<file path="config.mk">
export PLATFORM = asap7
export DESIGN_NAME = vga_draw_sequencer
export DESIGN_NICKNAME = d
export VERILOG_FILES = /design/src/rtl/vga_draw_sequencer.sv
export SDC_FILE = /design/constraint.sdc
export NUM_CORES = 1
export LEC_CHECK = 0
export BUFFER_PORTS_ARGS = -buffer_cell BUFx3_ASAP7_75t_R
export CAP_MARGIN = 20
export CORE_ASPECT_RATIO = 0.7
export CORE_MARGIN = 1
export CORE_UTILIZATION = 35
export CORNER = TC
export CTS_CLUSTER_DIAMETER = 5
export CTS_CLUSTER_SIZE = 24
export DETAILED_ROUTE_END_ITERATION = 6
export HOLD_SLACK_MARGIN = 10.0
export PLACE_DENSITY = 0.68
export SLEW_MARGIN = 20
export SYNTH_ARGS = -nofsm -noshare
export SYNTH_HDL_FRONTEND = slang
export SYNTH_SLANG_ARGS = --single-unit
</file>
<file path="constraint.sdc">
# times in ps, capacitances in fF
create_clock -name clk -period 440 [get_ports clk]
set_input_delay 22 -clock clk [delete_from_list [all_inputs] [get_ports clk]]
set_output_delay 22 -clock clk [all_outputs]
set_load 10 [all_outputs]
</file>
<file path="src/rtl/vga_draw_sequencer.sv">
// Shares the VGA plot port between the screen-fill and circle engines: clears the
// screen after reset, then runs queued circle commands one at a time.
module vga_draw_sequencer #(
   parameter int QDEPTH = 4
) (
   input  logic       clk,
   input  logic       rst,
   input  logic       cmd_valid,
   output logic       cmd_ready,
   input  logic [7:0] cmd_cx,
   input  logic [6:0] cmd_cy,
   input  logic [7:0] cmd_r,
   input  logic [2:0] cmd_colour,
   input  logic       clear_req,
   output logic       busy,
   output logic [7:0] jobs_done,
   output logic       fill_start,
   input  logic       fill_done,
   input  logic [7:0] fill_x,
   input  logic [6:0] fill_y,
   input  logic [2:0] fill_colour,
   input  logic       fill_plot,
   output logic       circ_start,
   output logic [7:0] circ_cx,
   output logic [6:0] circ_cy,
   output logic [7:0] circ_r,
   output logic [2:0] circ_colour,
   input  logic       circ_done,
   input  logic [7:0] circ_x,
   input  logic [6:0] circ_y,
   input  logic [2:0] circ_pix_colour,
   input  logic       circ_plot,
   output logic [7:0] VGA_X,
   output logic [6:0] VGA_Y,
   output logic [2:0] VGA_COLOUR,
   output logic       VGA_PLOT
);

   localparam int AW = $clog2(QDEPTH);
   localparam logic [AW:0] FULL_CNT = QDEPTH[AW:0];

   typedef enum logic [2:0] {
      IDLE,
      CLEAR,
      CLEAR_ACK,
      DRAW,
      DRAW_ACK
   } state_t;

   typedef struct packed {
      logic [7:0] cx;
      logic [6:0] cy;
      logic [7:0] r;
      logic [2:0] colour;
   } job_t;

   state_t        state, state_nx;
   logic          clear_pend;
   logic          start_clear;
   logic          push, pop, full, empty;
   logic [AW-1:0] wr_ptr, rd_ptr;
   logic [AW:0]   count;
   job_t          fifo_mem [QDEPTH];
   job_t          cmd_job, head_job;

   assign cmd_job   = {cmd_cx, cmd_cy, cmd_r, cmd_colour};
   assign head_job  = fifo_mem[rd_ptr];
   assign full      = (count == FULL_CNT);
   assign empty     = (count == '0);
   assign cmd_ready = !full;
   assign push      = cmd_valid && !full;
   assign busy      = (state != IDLE) || !empty || clear_pend;

   // NOTE: every output of this block gets a default first, so no path through
   // the case statement can leave a signal unassigned and infer a latch.
   always_comb begin
      state_nx    = state;
      pop         = 1'b0;
      start_clear = 1'b0;
      fill_start  = 1'b0;
      circ_start  = 1'b0;
      VGA_X       = '0;
      VGA_Y       = '0;
      VGA_COLOUR  = '0;
      VGA_PLOT    = 1'b0;
      case (state)
         IDLE: begin
            // A pending clear always wins over queued circles.
            if (clear_pend) begin
               start_clear = 1'b1;
               state_nx    = CLEAR;
            end else if (!empty) begin
               pop      = 1'b1;
               state_nx = DRAW;
            end
         end
         CLEAR: begin
            fill_start = 1'b1;
            VGA_X      = fill_x;
            VGA_Y      = fill_y;
            VGA_COLOUR = fill_colour;
            VGA_PLOT   = fill_plot;
            if (fill_done) state_nx = CLEAR_ACK;
         end
         CLEAR_ACK: begin
            if (!fill_done) state_nx = IDLE;
         end
         DRAW: begin
            circ_start = 1'b1;
            VGA_X      = circ_x;
            VGA_Y      = circ_y;
            VGA_COLOUR = circ_pix_colour;
            VGA_PLOT   = circ_plot;
            if (circ_done) state_nx = DRAW_ACK;
         end
         DRAW_ACK: begin
            if (!circ_done) state_nx = IDLE;
         end
         default: state_nx = IDLE;
      endcase
   end

   // NOTE: state is updated with non-blocking assignments so every flop samples
   // the pre-edge values, regardless of the order the always blocks are evaluated.
   always_ff @(posedge clk) begin
      if (rst) state <= IDLE;
      else     state <= state_nx;
   end

   always_ff @(posedge clk) begin
      if (rst) begin
         wr_ptr <= '0;
         rd_ptr <= '0;
         count  <= '0;
      end else begin
         if (push) wr_ptr <= wr_ptr + 1'b1;
         if (pop)  rd_ptr <= rd_ptr + 1'b1;
         case ({push, pop})
            2'b10:   count <= count + 1'b1;
            2'b01:   count <= count - 1'b1;
            default: count <= count;
         endcase
      end
   end

   // NOTE: the command storage is deliberately left without reset; entries are
   // only ever read behind the reset-cleared pointers and count.
   always_ff @(posedge clk) begin
      if (push) fifo_mem[wr_ptr] <= cmd_job;
   end

   always_ff @(posedge clk) begin
      if (rst) begin
         clear_pend  <= 1'b1;
         circ_cx     <= '0;
         circ_cy     <= '0;
         circ_r      <= '0;
         circ_colour <= '0;
         jobs_done   <= '0;
      end else begin
         // A request landing on the edge that launches a clear is absorbed by it.
         if (start_clear)    clear_pend <= 1'b0;
         else if (clear_req) clear_pend <= 1'b1;
         if (pop) {circ_cx, circ_cy, circ_r, circ_colour} <= head_job;
         if (state == DRAW && circ_done) jobs_done <= jobs_done + 8'd1;
      end
   end

endmodule

</file>
# Yosys cells after proc, flatten, opt, wreduce, memory -nomap -nowiden
# Memory sizes are Yosys's and may differ from the RTL's. A register that Yosys moved wholly into a read port is not among the register bits.
# Cells that the tools add are included.
# Widths: inputs -> output; s select.
[totals] wordCells=59 regBits=19 output_inout_bits=57 memories=1 ramBits=104
[op_classes] n_eq_ne=12 addsub=5 n_mux=23 n_reduce_logical=12
[mem_list] name="fifo_mem" depth=4 word_bits=26 read_ports=1 rd_ports_with_merged_regs=1 wr=1 line="63" text="job_t fifo_mem [QDEPTH];"
[op_table] op="$mux 3" n=6
[op_table] op="$pmux 8 s2" n=1
[op_table] op="$pmux 3 s5" n=1
[op_table] op="$pmux 7 s2" n=1
[op_table] op="$pmux 3 s2" n=2
[op_table] op="$mux 1" n=11
[op_table] op="$add 8x1->8 const B" n=1
[op_table] op="$ne 2x2->1 const B" n=4
[op_table] op="$eq 3x2->1 const B" n=2
[op_table] op="$eq 3x3->1 const B" n=2
[op_table] op="$logic_not 3->1" n=2
[op_table] op="$reduce_and 5->1" n=1
[op_table] op="$add 2x1->2 const B" n=2
[op_table] op="$reduce_bool 2->1" n=2
[op_table] op="$add 3x1->3 const B" n=1
[op_table] op="$eq 3x1->1 const B" n=1
[op_table] op="$ne 3x3->1 const B" n=1
[op_table] op="$reduce_bool 3->1" n=1
[op_table] op="$sub 3x1->3 const B" n=1
[op_table] op="$eq 2x1->1 const B" n=1
[op_table] op="$eq 2x2->1 const B" n=1
[op_table] op="$logic_and 1x1->1" n=2
[op_table] op="$logic_not 1->1" n=2
[op_table] op="$logic_or 1x1->1" n=2
[op_table] op="$pmux 1 s2" n=1

# Depth between registers and ports, before layout
# Gate-level depths: netlist of run 1.
[logic_depth] word_depth=6 mapped_depth=8

# Worst setup path after synthesis of run 1
# No wires, ideal clock.
[synth_path] kind="reg2reg" start="register state[0]" end="register jobs_done[6]" n_path_buf=0 path_stages_with_launch=6 period_less_slack_ps=278.2 arrival_time_ps=258.1 setup_time_ps=20.1 slack_ps=161.8 path_cell_list="DFFHQNx1 > OR2x2 > OR5x1 > OR5x1 > NAND2x1 > AND3x2"
[synth_via] elab_chain_len=2
[synth_lines] item="start: declaration" line="57" text="state_t state, state_nx;"
[synth_lines] item="start signal: assignment" line="127" text="else state <= state_nx;"
[synth_lines] item="$eq 3x2->1" line="165" text="if (state == DRAW && circ_done) jobs_done <= jobs_done + 8'd1;"
[synth_lines] item="$logic_and 1x1->1" line="165"
[synth_lines] item="end signal: assignment" line="165"
[synth_lines] item="end: declaration" line="16" text="output logic [7:0] jobs_done,"
# No other way between the ends.
# A chain may end at the register's enable or synchronous reset.

# Final worst setup path of run 1
[layout_path] start="register state[0]" end="output port VGA_X[7]"
[layout_via] elab_chain_len=2 elab_cells_between_ends=3 classes_between="eq/ne: 2; mux: 1"
[layout_lines] item="$eq 3x2->1 or $eq 3x1->1 (tied branches)" line="86" text="case (state)"
[layout_lines] item="$pmux 8 s2 *" line="86"
[layout_lines] item="end: declaration" line="33" text="output logic [7:0] VGA_X,"
# Mark *: on every way between the ends. The rest lies on a longest branch, timed or not.

==> results.ini, run 1 <==
[timing]
setup_viol=0
period_needed_ps=353
slew_viol_final=0
min_period_over_period=0.803
worstMarginPinSlew_ps=197
hold_ws_ps=13.7
max_freq_mhz=2830
finClkSkew_ps=5.35
hold_violations=0
slew-limit-headroom=0.385
fin_tns_setup_ps=0
rsz0062_at_grt=no

[setup_path]
timing.rr.start=count[0]
rrSetupSlack_ps=90
endpoint=VGA_X[7]
crit_arrival_ps=331
crit_cells=4
critical-path-slowest-cell=DFFHQNx1
crit_type=reg2out
r2r_cells=7
crit_start=state[0]
crit_path_end_kind=output pin
worstSetupStartpointType=flip-flop
critPathMaxFanout=23
crit_family=simple AND/OR/NAND/NOR gates
required_ps=418
path_cells=OR2x2 -> NOR2x1 -> AO22x1 -> BUFx3
critPathMaxStageDelay_ps=72
crit_buf_inv=1
reg2reg_to=fifo_mem[2][24]

[routing]
vias_per_cell=6.56
drtIter0Drc=156
dr.pass1.iters=4
routedWlPerCell_um=1.82
postRouteAntennaNets=0
vias=7244
routed_wl_mm=2.01
drc=0

[finish]
drive_above_1_share=0.401
fin_nets=1060
final_cells=1104
syn2layout_area_growth_pct=27.3
diodes=0

[pwr]
pwr-share-seq=0.397
ir_worst_vdd_v=0.00432
combinationalPowerShare=0.325
leakage_uw=0.114
p_sw_uw=550
switching_share=0.307
p_per_area_nw_per_um2=14500
clockPowerShare=0.278
p_int_uw=1240

[grt]
grt_overflow=0
grt_max_degree=54
grt_pass1_vias=6505
track_usage=0.0700
grt_pass1_wl_mm=3.14

[cts]
cts_resized=0
clock_path_buffers=2
htreeDepth=4
cts_num_sinks=149
cts_setup_buffers=0
cts_root_buffer=BUFx4
clk_pin_slew_ps=17
clock_latency_ps=85
postCtsHoldBufs=120
cts_inserted_buffers=17
cts_tree=done

[place]
dp_hpwl_mm=1.27
gp_congestion=0.518
placedCellCount=946
port_buffers=126

[die]
dieHeight_um=16.0
io-pin-count=127
coreArea_sq_um=274
start_util=0.356
die_area_sq_um=350
rows=51
die_w_um=21.9

[synth]
syn_area_per_cell_sq_um=0.127
ys_warn_count=1
yosysSeqAreaShare=0.446
yosys_register_bits=149
syn_inst=768
async_reset_ff_frac=0
synth_top_flop_cell=DFFHQNx1
syn_nets=838
synthesis.area_sq_um=97.3
synth_cell_types=27

[min_path]
hp-class=in2reg

[outcome]
status=complete, no violations

[flow_run]
drv_cap=0

==> stage by stage <==
stage | utilization | setup WS [ps] | power [uW] | instance area, sq um
floorplan | - | 162 | 1170 | 97.3
global placement | 0.393 | 114 | 1260 | 107
detailed placement | 0.393 | 110 | 1260 | 107
CTS | 0.451 | 84.5 | 1790 | 123
global route | 0.453 | 70.7 | 1840 | 124
finish | 0.453 | 86.6 | 1790 | 124
==> synth_stat cells (7+ instances only) <==
cell	n	area, sq um
AND2x2	9	0.787
AND3x1	10	0.875
AO21x1	106	9.27
AO22x1	19	2.49
BUFx2	39	2.84
BUFx3	12	1.05
DFFHQNx1	149	43.4
INVx1	102	4.46
NAND2x1	56	4.90
NOR2x1	111	9.71
OA211x2	80	9.33
OA21x2	7	0.714
OR3x1	30	2.62
==> power by group through the flow <==
stage / logic (uW) / registers [uW] / clock network (uW)
6_report: 582 / 710 / 498
5_1_grt: 610 / 718 / 514
4_1_cts: 582 / 711 / 501
3_5_place_dp: 536 / 724 / 0
3_3_place_gp: 534 / 724 / 0
2_1_floorplan: 459 / 714 / 0
==> registers in the layout (all words and copies together), names as in the netlist <==
name	count
fifo_mem	104
circ_cx	8
circ_r	8
jobs_done	8
circ_cy	7
circ_colour	3
count	3
state	3
rd_ptr	2
wr_ptr	2
clear_pend	1
==> cell usage in the layout, fill, tap and decap left out, types with 2 or more instances in the layout <==
master	instances
NAND2x1	56
AO21x1	106
OR5x1	3
BUFx6f	2
BUFx3	130
OAI21x1	6
OR3x1	30
OR2x2	3
AND2x4	2
OA211x2	80
BUFx24	7
INVx1	101
BUFx2	129
XNOR2x2	6
OA21x2	7
AND4x1	5
AND3x1	10
DFFHQNx1	148
BUFx10	18
AND2x2	9
AO22x1	19
OR4x1	2
INVx3	3
NOR2x1	111
==> cell families after synthesis <==
kind of cell | share of synthesized area
xor+xnor | 0.0117
flops | 0.446
buf+inv | 0.0942
simple gates | 0.212
compound gates | 0.236
==> tightest hold or removal path, delay by kind of cell <==
kind	cells	cell delay, ps
buffers and inverters	4	68
AO/OA/AOI/OAI	1	21
==> per-layer routing <==
metal,vias to the layer above,GRT usage,wire length (um),part of all wire
M1,2986,-,-,-
M2,3827,0.178,929,0.46
M3,358,0.125,856,0.43
M4,73,0.0233,172,0.086
M5,0,0.0160,48,0.024
M6,0,0,0,0
M7,-,0,0,0
==> final cells by class <==
cell class | count | area [sq um]
fillers | 1330 | 150
clock inverters | 4 | 0.335
clock buffers | 27 | 6.78
repair buffers | 260 | 21.1
flip-flops and latches | 149 | 43.5
well taps | 102 | 2.97
multi-input cells | 460 | 44.7
inverters | 102 | 4.48
==> how the worst min path moves through the flow <==
stage / start / end / depth (start not counted)
final: cmd_r[5] / fifo_mem[0][8] / 5
after global routing: cmd_cx[2] / fifo_mem[0][20] / 5
after CTS: cmd_cx[5] / fifo_mem[1][23] / 5
after detailed placement: rst / state[0] / 2
after global placement: rst / state[0] / 2
after floorplan: rst / count[1] / 1
Note: power is estimated with default switching activity, not from simulation.
==> inputs of run 2 (changes only) <==
==> constraint.sdc (replaced) <==
# times in ps, capacitances in fF
create_clock -name clk -period 350 [get_ports clk]
set_input_delay 17.5 -clock clk [delete_from_list [all_inputs] [get_ports clk]]
set_output_delay 17.5 -clock clk [all_outputs]
set_load 10 [all_outputs]
==> run 2 against run 1 <==
Effect of this change: worst hold slack better by 0.13 ps; setup slack lost 68 ps; largest power group unchanged; via count up 1.2%; sequential power up 26%; core utilization grew 0.26 points; non-clock buffer count rose by 28.
==> results.ini, run 2 (synthesized netlist as in run 1, its figures left out) <==
[outcome]
status=complete, no violations

[cts]
cts_tree=done
cts_setup_buffers=0  ; unchanged
htreeDepth=4  ; unchanged
cts_inserted_buffers=17  ; unchanged
cts_num_sinks=149  ; unchanged
clk_pin_slew_ps=15  ; -2 ps
cts_root_buffer=BUFx4
clock_path_buffers=2  ; unchanged
clock_latency_ps=85  ; about the same

[place]
dp_hpwl_mm=1.27  ; -0.20%
place_area_sq_um=108  ; +0.58%
port_buffers=126  ; unchanged
gp_congestion=0.528  ; +2.1%

[pwr]
switching_share=0.319  ; +0.0119
p_sw_uw=684  ; +24%
leakage_uw=0.114  ; about the same
clockPowerShare=0.238  ; -0.040
pwr-share-seq=0.416  ; +0.019
ir_worst_vdd_v=0.00441  ; +2.1%
combinationalPowerShare=0.346  ; +0.021
p_per_area_nw_per_um2=17200  ; +19%
p_int_uw=1460  ; +18%

[timing]
setup_viol=0  ; unchanged
hold_ws_ps=13.8  ; +0.125 ps
fin_tns_setup_ps=0  ; unchanged
finClkSkew_ps=5.33  ; -0.0171 ps
max_freq_mhz=3010
min_period_over_period=0.948
slew_viol_final=0  ; unchanged
hold_violations=0  ; unchanged
worstMarginPinSlew_ps=137  ; -59.9 ps
period_needed_ps=332
rsz0062_at_grt=no
slew-limit-headroom=0.572  ; +0.187

[routing]
vias=7334  ; +1.2%
routedWlPerCell_um=1.78  ; -1.9%
routed_wl_mm=2.02  ; +0.55%
drc=0  ; unchanged
dr.pass1.iters=3  ; -1
vias_per_cell=6.48  ; -1.3%
drtIter0Drc=129  ; -17%
postRouteAntennaNets=0  ; unchanged

[die]
dieHeight_um=16.0  ; unchanged
start_util=0.356  ; unchanged
die_area_sq_um=350  ; unchanged
die_w_um=21.9  ; unchanged
io-pin-count=127  ; unchanged
rows=51  ; unchanged
coreArea_sq_um=274  ; unchanged

[grt]
grt_overflow=0  ; unchanged
grt_pass1_vias=6690  ; +2.8%
grt_max_degree=54  ; unchanged
grt_pass1_wl_mm=3.23  ; +3.0%
track_usage=0.0720  ; +0.00206

[min_path]
hp-class=in2reg
hold_depth=5  ; unchanged

[setup_path]
crit_path_end_kind=output pin
crit_type=reg2out
worstSetupStartpointType=flip-flop
crit_arrival_ps=314  ; -17 ps
critPathMaxFanout=8  ; -65%
r2r_cells=4  ; -3
required_ps=333  ; -85 ps

[finish]
largest_register_ffs=104  ; unchanged
diodes=0  ; unchanged
top_register=fifo_mem
final_cell_area_sq_um=125  ; +0.57%
layout_common_cells=DFFHQNx1 (148), BUFx2 (148), BUFx3 (138), NOR2x1 (109), AO21x1 (106)
num-fill-cells=1353  ; +1.7%
syn2layout_area_growth_pct=28.0
final_core_util=0.455  ; +0.00256
fin_nets=1088  ; +2.6%
drive_above_1_share=0.418  ; +0.0172

[flow_run]
drv_cap=0  ; unchanged

-- run 2: cell count changes in the layout (fill, tap and decap cells not counted), moves of 2 or more --
cell,change
BUFx10,+3
BUFx3,+8
BUFx2,+19
BUFx4f,+4
NOR2x2,+2
NOR2x1,-2
BUFx24,-6
-- run 2: cell type report --
class	count	area [sq um]	area share
inverters	102	4.46	0.0358
clock buffers	28	5.37	0.0431
clock inverters	3	0.248	0.00199
flip-flops and latches	149	43.5	0.349
multi-input cells	460	44.8	0.360
repair buffers	288	23.2	0.186
well taps	102	2.97	0.0239
-- run 2: metal layers --
metal / GRT usage / part of all wire / routed length [um] / vias to the layer above
M6: 0 / 0 / 0 / 0
M3: 0.131 / 0.43 / 871 / 353
M7: 0 / 0 / 0 / -
M5: 0.0222 / 0.033 / 67 / 0
M1: - / - / - / 3042
M4: 0.0214 / 0.087 / 175 / 75
M2: 0.178 / 0.45 / 904 / 3864
-- run 2: worst max-delay path, cell delays in order, from the launching register on --
cell,delay (ps)
DFFHQNx1,78
AND4x1,66
AND4x1,40
INVx1,13
BUFx3,30
-- run 2: stage by stage --
stage                     total power [uW]  setup slack [ps]  cells
after detailed placement              1590              54.5    954
after global routing                  2210              3.88   1132
final                                 2140              18.1   1132
after floorplan                       1470              71.8    768
after global placement                1580              56.7    954
after CTS                             2150              11.3   1132
-- run 2: path summary, 6_finish.rpt --
path	from	end	slack, ps
worst max-delay path	state[0]	busy	18
worst min-delay path	cmd_valid	wr_ptr[1]	14
worst max register to register	state[0]	rd_ptr[0]	47
worst min register to register	fifo_mem[0][9]	fifo_mem[0][9]	68
-- run 2: power groups by stage --
stage                     combinational [uW]  clock (uW)  sequential, uW
after CTS                                742         514             893
final                                    742         509             892
after global routing                     778         530             902
after floorplan                          577           0             898
after global placement                   676           0             908
after detailed placement                 680           0             908
-- run 2: repair_timing --
action,4_1_cts,5_1_grt
cloned,0,0
hold endpoints to repair,115,0
hold buffers,147,0
setup endpoints to repair,19,16
resized for setup,1,1
==> inputs of run 3 (changes only) <==
--- a/config.mk
+++ b/config.mk
@@ -11,11 +11,10 @@
 export CORE_MARGIN = 1
 export CORE_UTILIZATION = 35
 export CORNER = TC
-export CTS_CLUSTER_DIAMETER = 5
 export CTS_CLUSTER_SIZE = 24
 export DETAILED_ROUTE_END_ITERATION = 6
 export HOLD_SLACK_MARGIN = 10.0
-export PLACE_DENSITY = 0.68
+export PLACE_DENSITY = 0.7
 export SLEW_MARGIN = 20
 export SYNTH_ARGS = -nofsm -noshare
 export SYNTH_HDL_FRONTEND = slang
==> constraint.sdc (replaced) <==
# times in ps, capacitances in fF
create_clock -name clk -period 265 [get_ports clk]
set_input_delay 13.25 -clock clk [delete_from_list [all_inputs] [get_ports clk]]
set_output_delay 13.25 -clock clk [all_outputs]
set_load 10 [all_outputs]
==> run 3 against run 2 <==
Effect of this change: via count increased by 2.3%; the run now ends with setup timing unresolved; core utilization increased by 2.0 points; critical endpoint is now VGA_Y[0]; critical path depth increased by 2; die area unchanged; highest routed layer unchanged; largest cell class unchanged.
==> results.ini, run 3 (synthesized netlist as in run 1, its figures left out) <==
[timing]
hold_ws_ps=14.6  ; +0.810 ps
worstMarginPinSlew_ps=104  ; -33.0 ps
rsz0062_at_grt=yes
min_period_over_period=1.11
slew_viol_final=0  ; unchanged
setup_viol=21  ; +21
timing.final.ws_setup_ps=-28.7  ; -46.7 ps
fin_tns_setup_ps=-555  ; -555 ps
max_freq_mhz=3410
finClkSkew_ps=5.50  ; +0.172 ps
period_needed_ps=294
slew-limit-headroom=0.676  ; +0.103
hold_violations=0  ; unchanged

[outcome]
violations=setup timing
status=complete, but fails checks

[routing]
vias=7501  ; +2.3%
routedWlPerCell_um=1.80  ; +1.0%
dr.pass1.iters=3  ; unchanged
drtIter0Drc=208  ; +61%
postRouteAntennaNets=0  ; unchanged
routed_wl_mm=2.09  ; +3.5%
drc=0  ; unchanged
vias_per_cell=6.47  ; -0.19%

[pwr]
ir_worst_vdd_v=0.00656  ; +49%
leakage_uw=0.127  ; +12%
p_per_area_nw_per_um2=22800  ; +32%
finalPower_uw=2960  ; +38%

[min_path]
hold_depth=5  ; unchanged
hp-class=in2reg
min_to=state[2]
worstHoldStart=circ_done

[setup_path]
required_ps=252  ; -81 ps
crit_type=reg2out
reg2reg_to=circ_r[7]
critPathMaxFanout=5  ; -3
crit_path_end_kind=output pin
timing.rr.start=state[2]
crit_start=state[2]
r2r_cells=6  ; +2
worstSetupStartpointType=flip-flop
crit_arrival_ps=280  ; -34 ps
rrSetupSlack_ps=8  ; -39 ps

[finish]
largest_register_ffs=104  ; unchanged
diodes=0  ; unchanged
syn2layout_area_growth_pct=33.6
top_register=fifo_mem
final_core_util=0.475  ; +0.0200
final_cells=1160  ; +2.5%
final_common_cell=DFFHQNx1
layout_common_cells=DFFHQNx1 (148), BUFx2 (144), BUFx3 (130), NOR2x1 (109), AO21x1 (106)
drive_above_1_share=0.455  ; +0.0362
fin_nets=1115  ; +2.5%

[place]
placedCellCount=972  ; +1.9%
gp_congestion=0.531  ; +0.53%
dp_hpwl_mm=1.35  ; +5.9%
port_buffers=126  ; unchanged

[cts]
clk_pin_slew_ps=16  ; about the same
cts_root_buffer=BUFx4
cts_tree=done
cts_inserted_buffers=17  ; unchanged
clock_path_buffers=2  ; unchanged
cts_num_sinks=149  ; unchanged
htreeDepth=4  ; unchanged
clock_latency_ps=85  ; about the same

[grt]
track_usage=0.0733  ; +0.00131
grt_busiest_layer=M2
m3_usage=0.133  ; +0.00168
grt_max_degree=46  ; -15%
grt_overflow=0  ; unchanged
gr-usage-m2=0.183  ; +0.00473
grt_pass1_wl_mm=3.30  ; +2.0%
grt_pass1_vias=6823  ; +2.0%
gr-usage-m4=0.0251  ; +0.00366

[die]
start_util=0.356  ; unchanged
die_w_um=21.9  ; unchanged
coreArea_sq_um=274  ; unchanged
rows=51  ; unchanged
dieHeight_um=16.0  ; unchanged
io-pin-count=127  ; unchanged
die_area_sq_um=350  ; unchanged

[flow_run]
drv_cap=0  ; unchanged

[run 3: how the worst max path moves through the flow]
stage | endpoint | slack, ps | depth (start not counted)
6_report | VGA_Y[0] | -29 | 6
5_1_grt | VGA_X[5] | -42 | 6
4_1_cts | VGA_Y[5] | -33 | 6
3_5_place_dp | jobs_done[4] | 4 | 5
3_3_place_gp | jobs_done[6] | 7 | 5
2_1_floorplan | count[2] | -0.5 | 7
[run 3: through the flow]
step	setup WS (ps)	instance area, sq um
6_report	-28.7	130
3_3_place_gp	6.50	110
3_5_place_dp	4.27	110
2_1_floorplan	-0.502	97.3
4_1_cts	-32.6	130
5_1_grt	-41.8	130
[run 3: layer usage]
layer | wire length (um) | share of wire
M3 | 906 | 0.43
M5 | 52 | 0.025
M2 | 956 | 0.46
M7 | 0 | 0
M4 | 173 | 0.083
M6 | 0 | 0
[run 3: critical path: stages, from the launching register on]
cell and delay (ps):
DFFHQNx1 58, BUFx3 27, NAND2x2 14, NOR2x2 20, BUFx6f 25, AO22x2 27, BUFx6f 22
[run 3: what timing repair did]
action,in CTS,in global routing
cloned,4,1
pin swaps,22,10
resized for setup,86,3
setup endpoints to repair,22,53
endpoints found under the hold margin,116,0
hold buffers,142,0
setup buffers,9,2
[run 3: where the power goes]
part / leakage [uW] / internal, uW / switching [uW]
logic: 0.0848 / 570 / 529
registers: 0.0339 / 1030 / 142
clock network: 0.00840 / 413 / 273
[run 3: layout make-up]
class / count / area [sq um]
flip-flops and latches: 149 / 43.5
clock buffers: 25 / 5.12
well taps: 102 / 2.97
fillers: 1328 / 144
repair buffers: 315 / 28.2
clock inverters: 7 / 0.627
multi-input cells: 460 / 45.2
inverters: 102 / 4.48
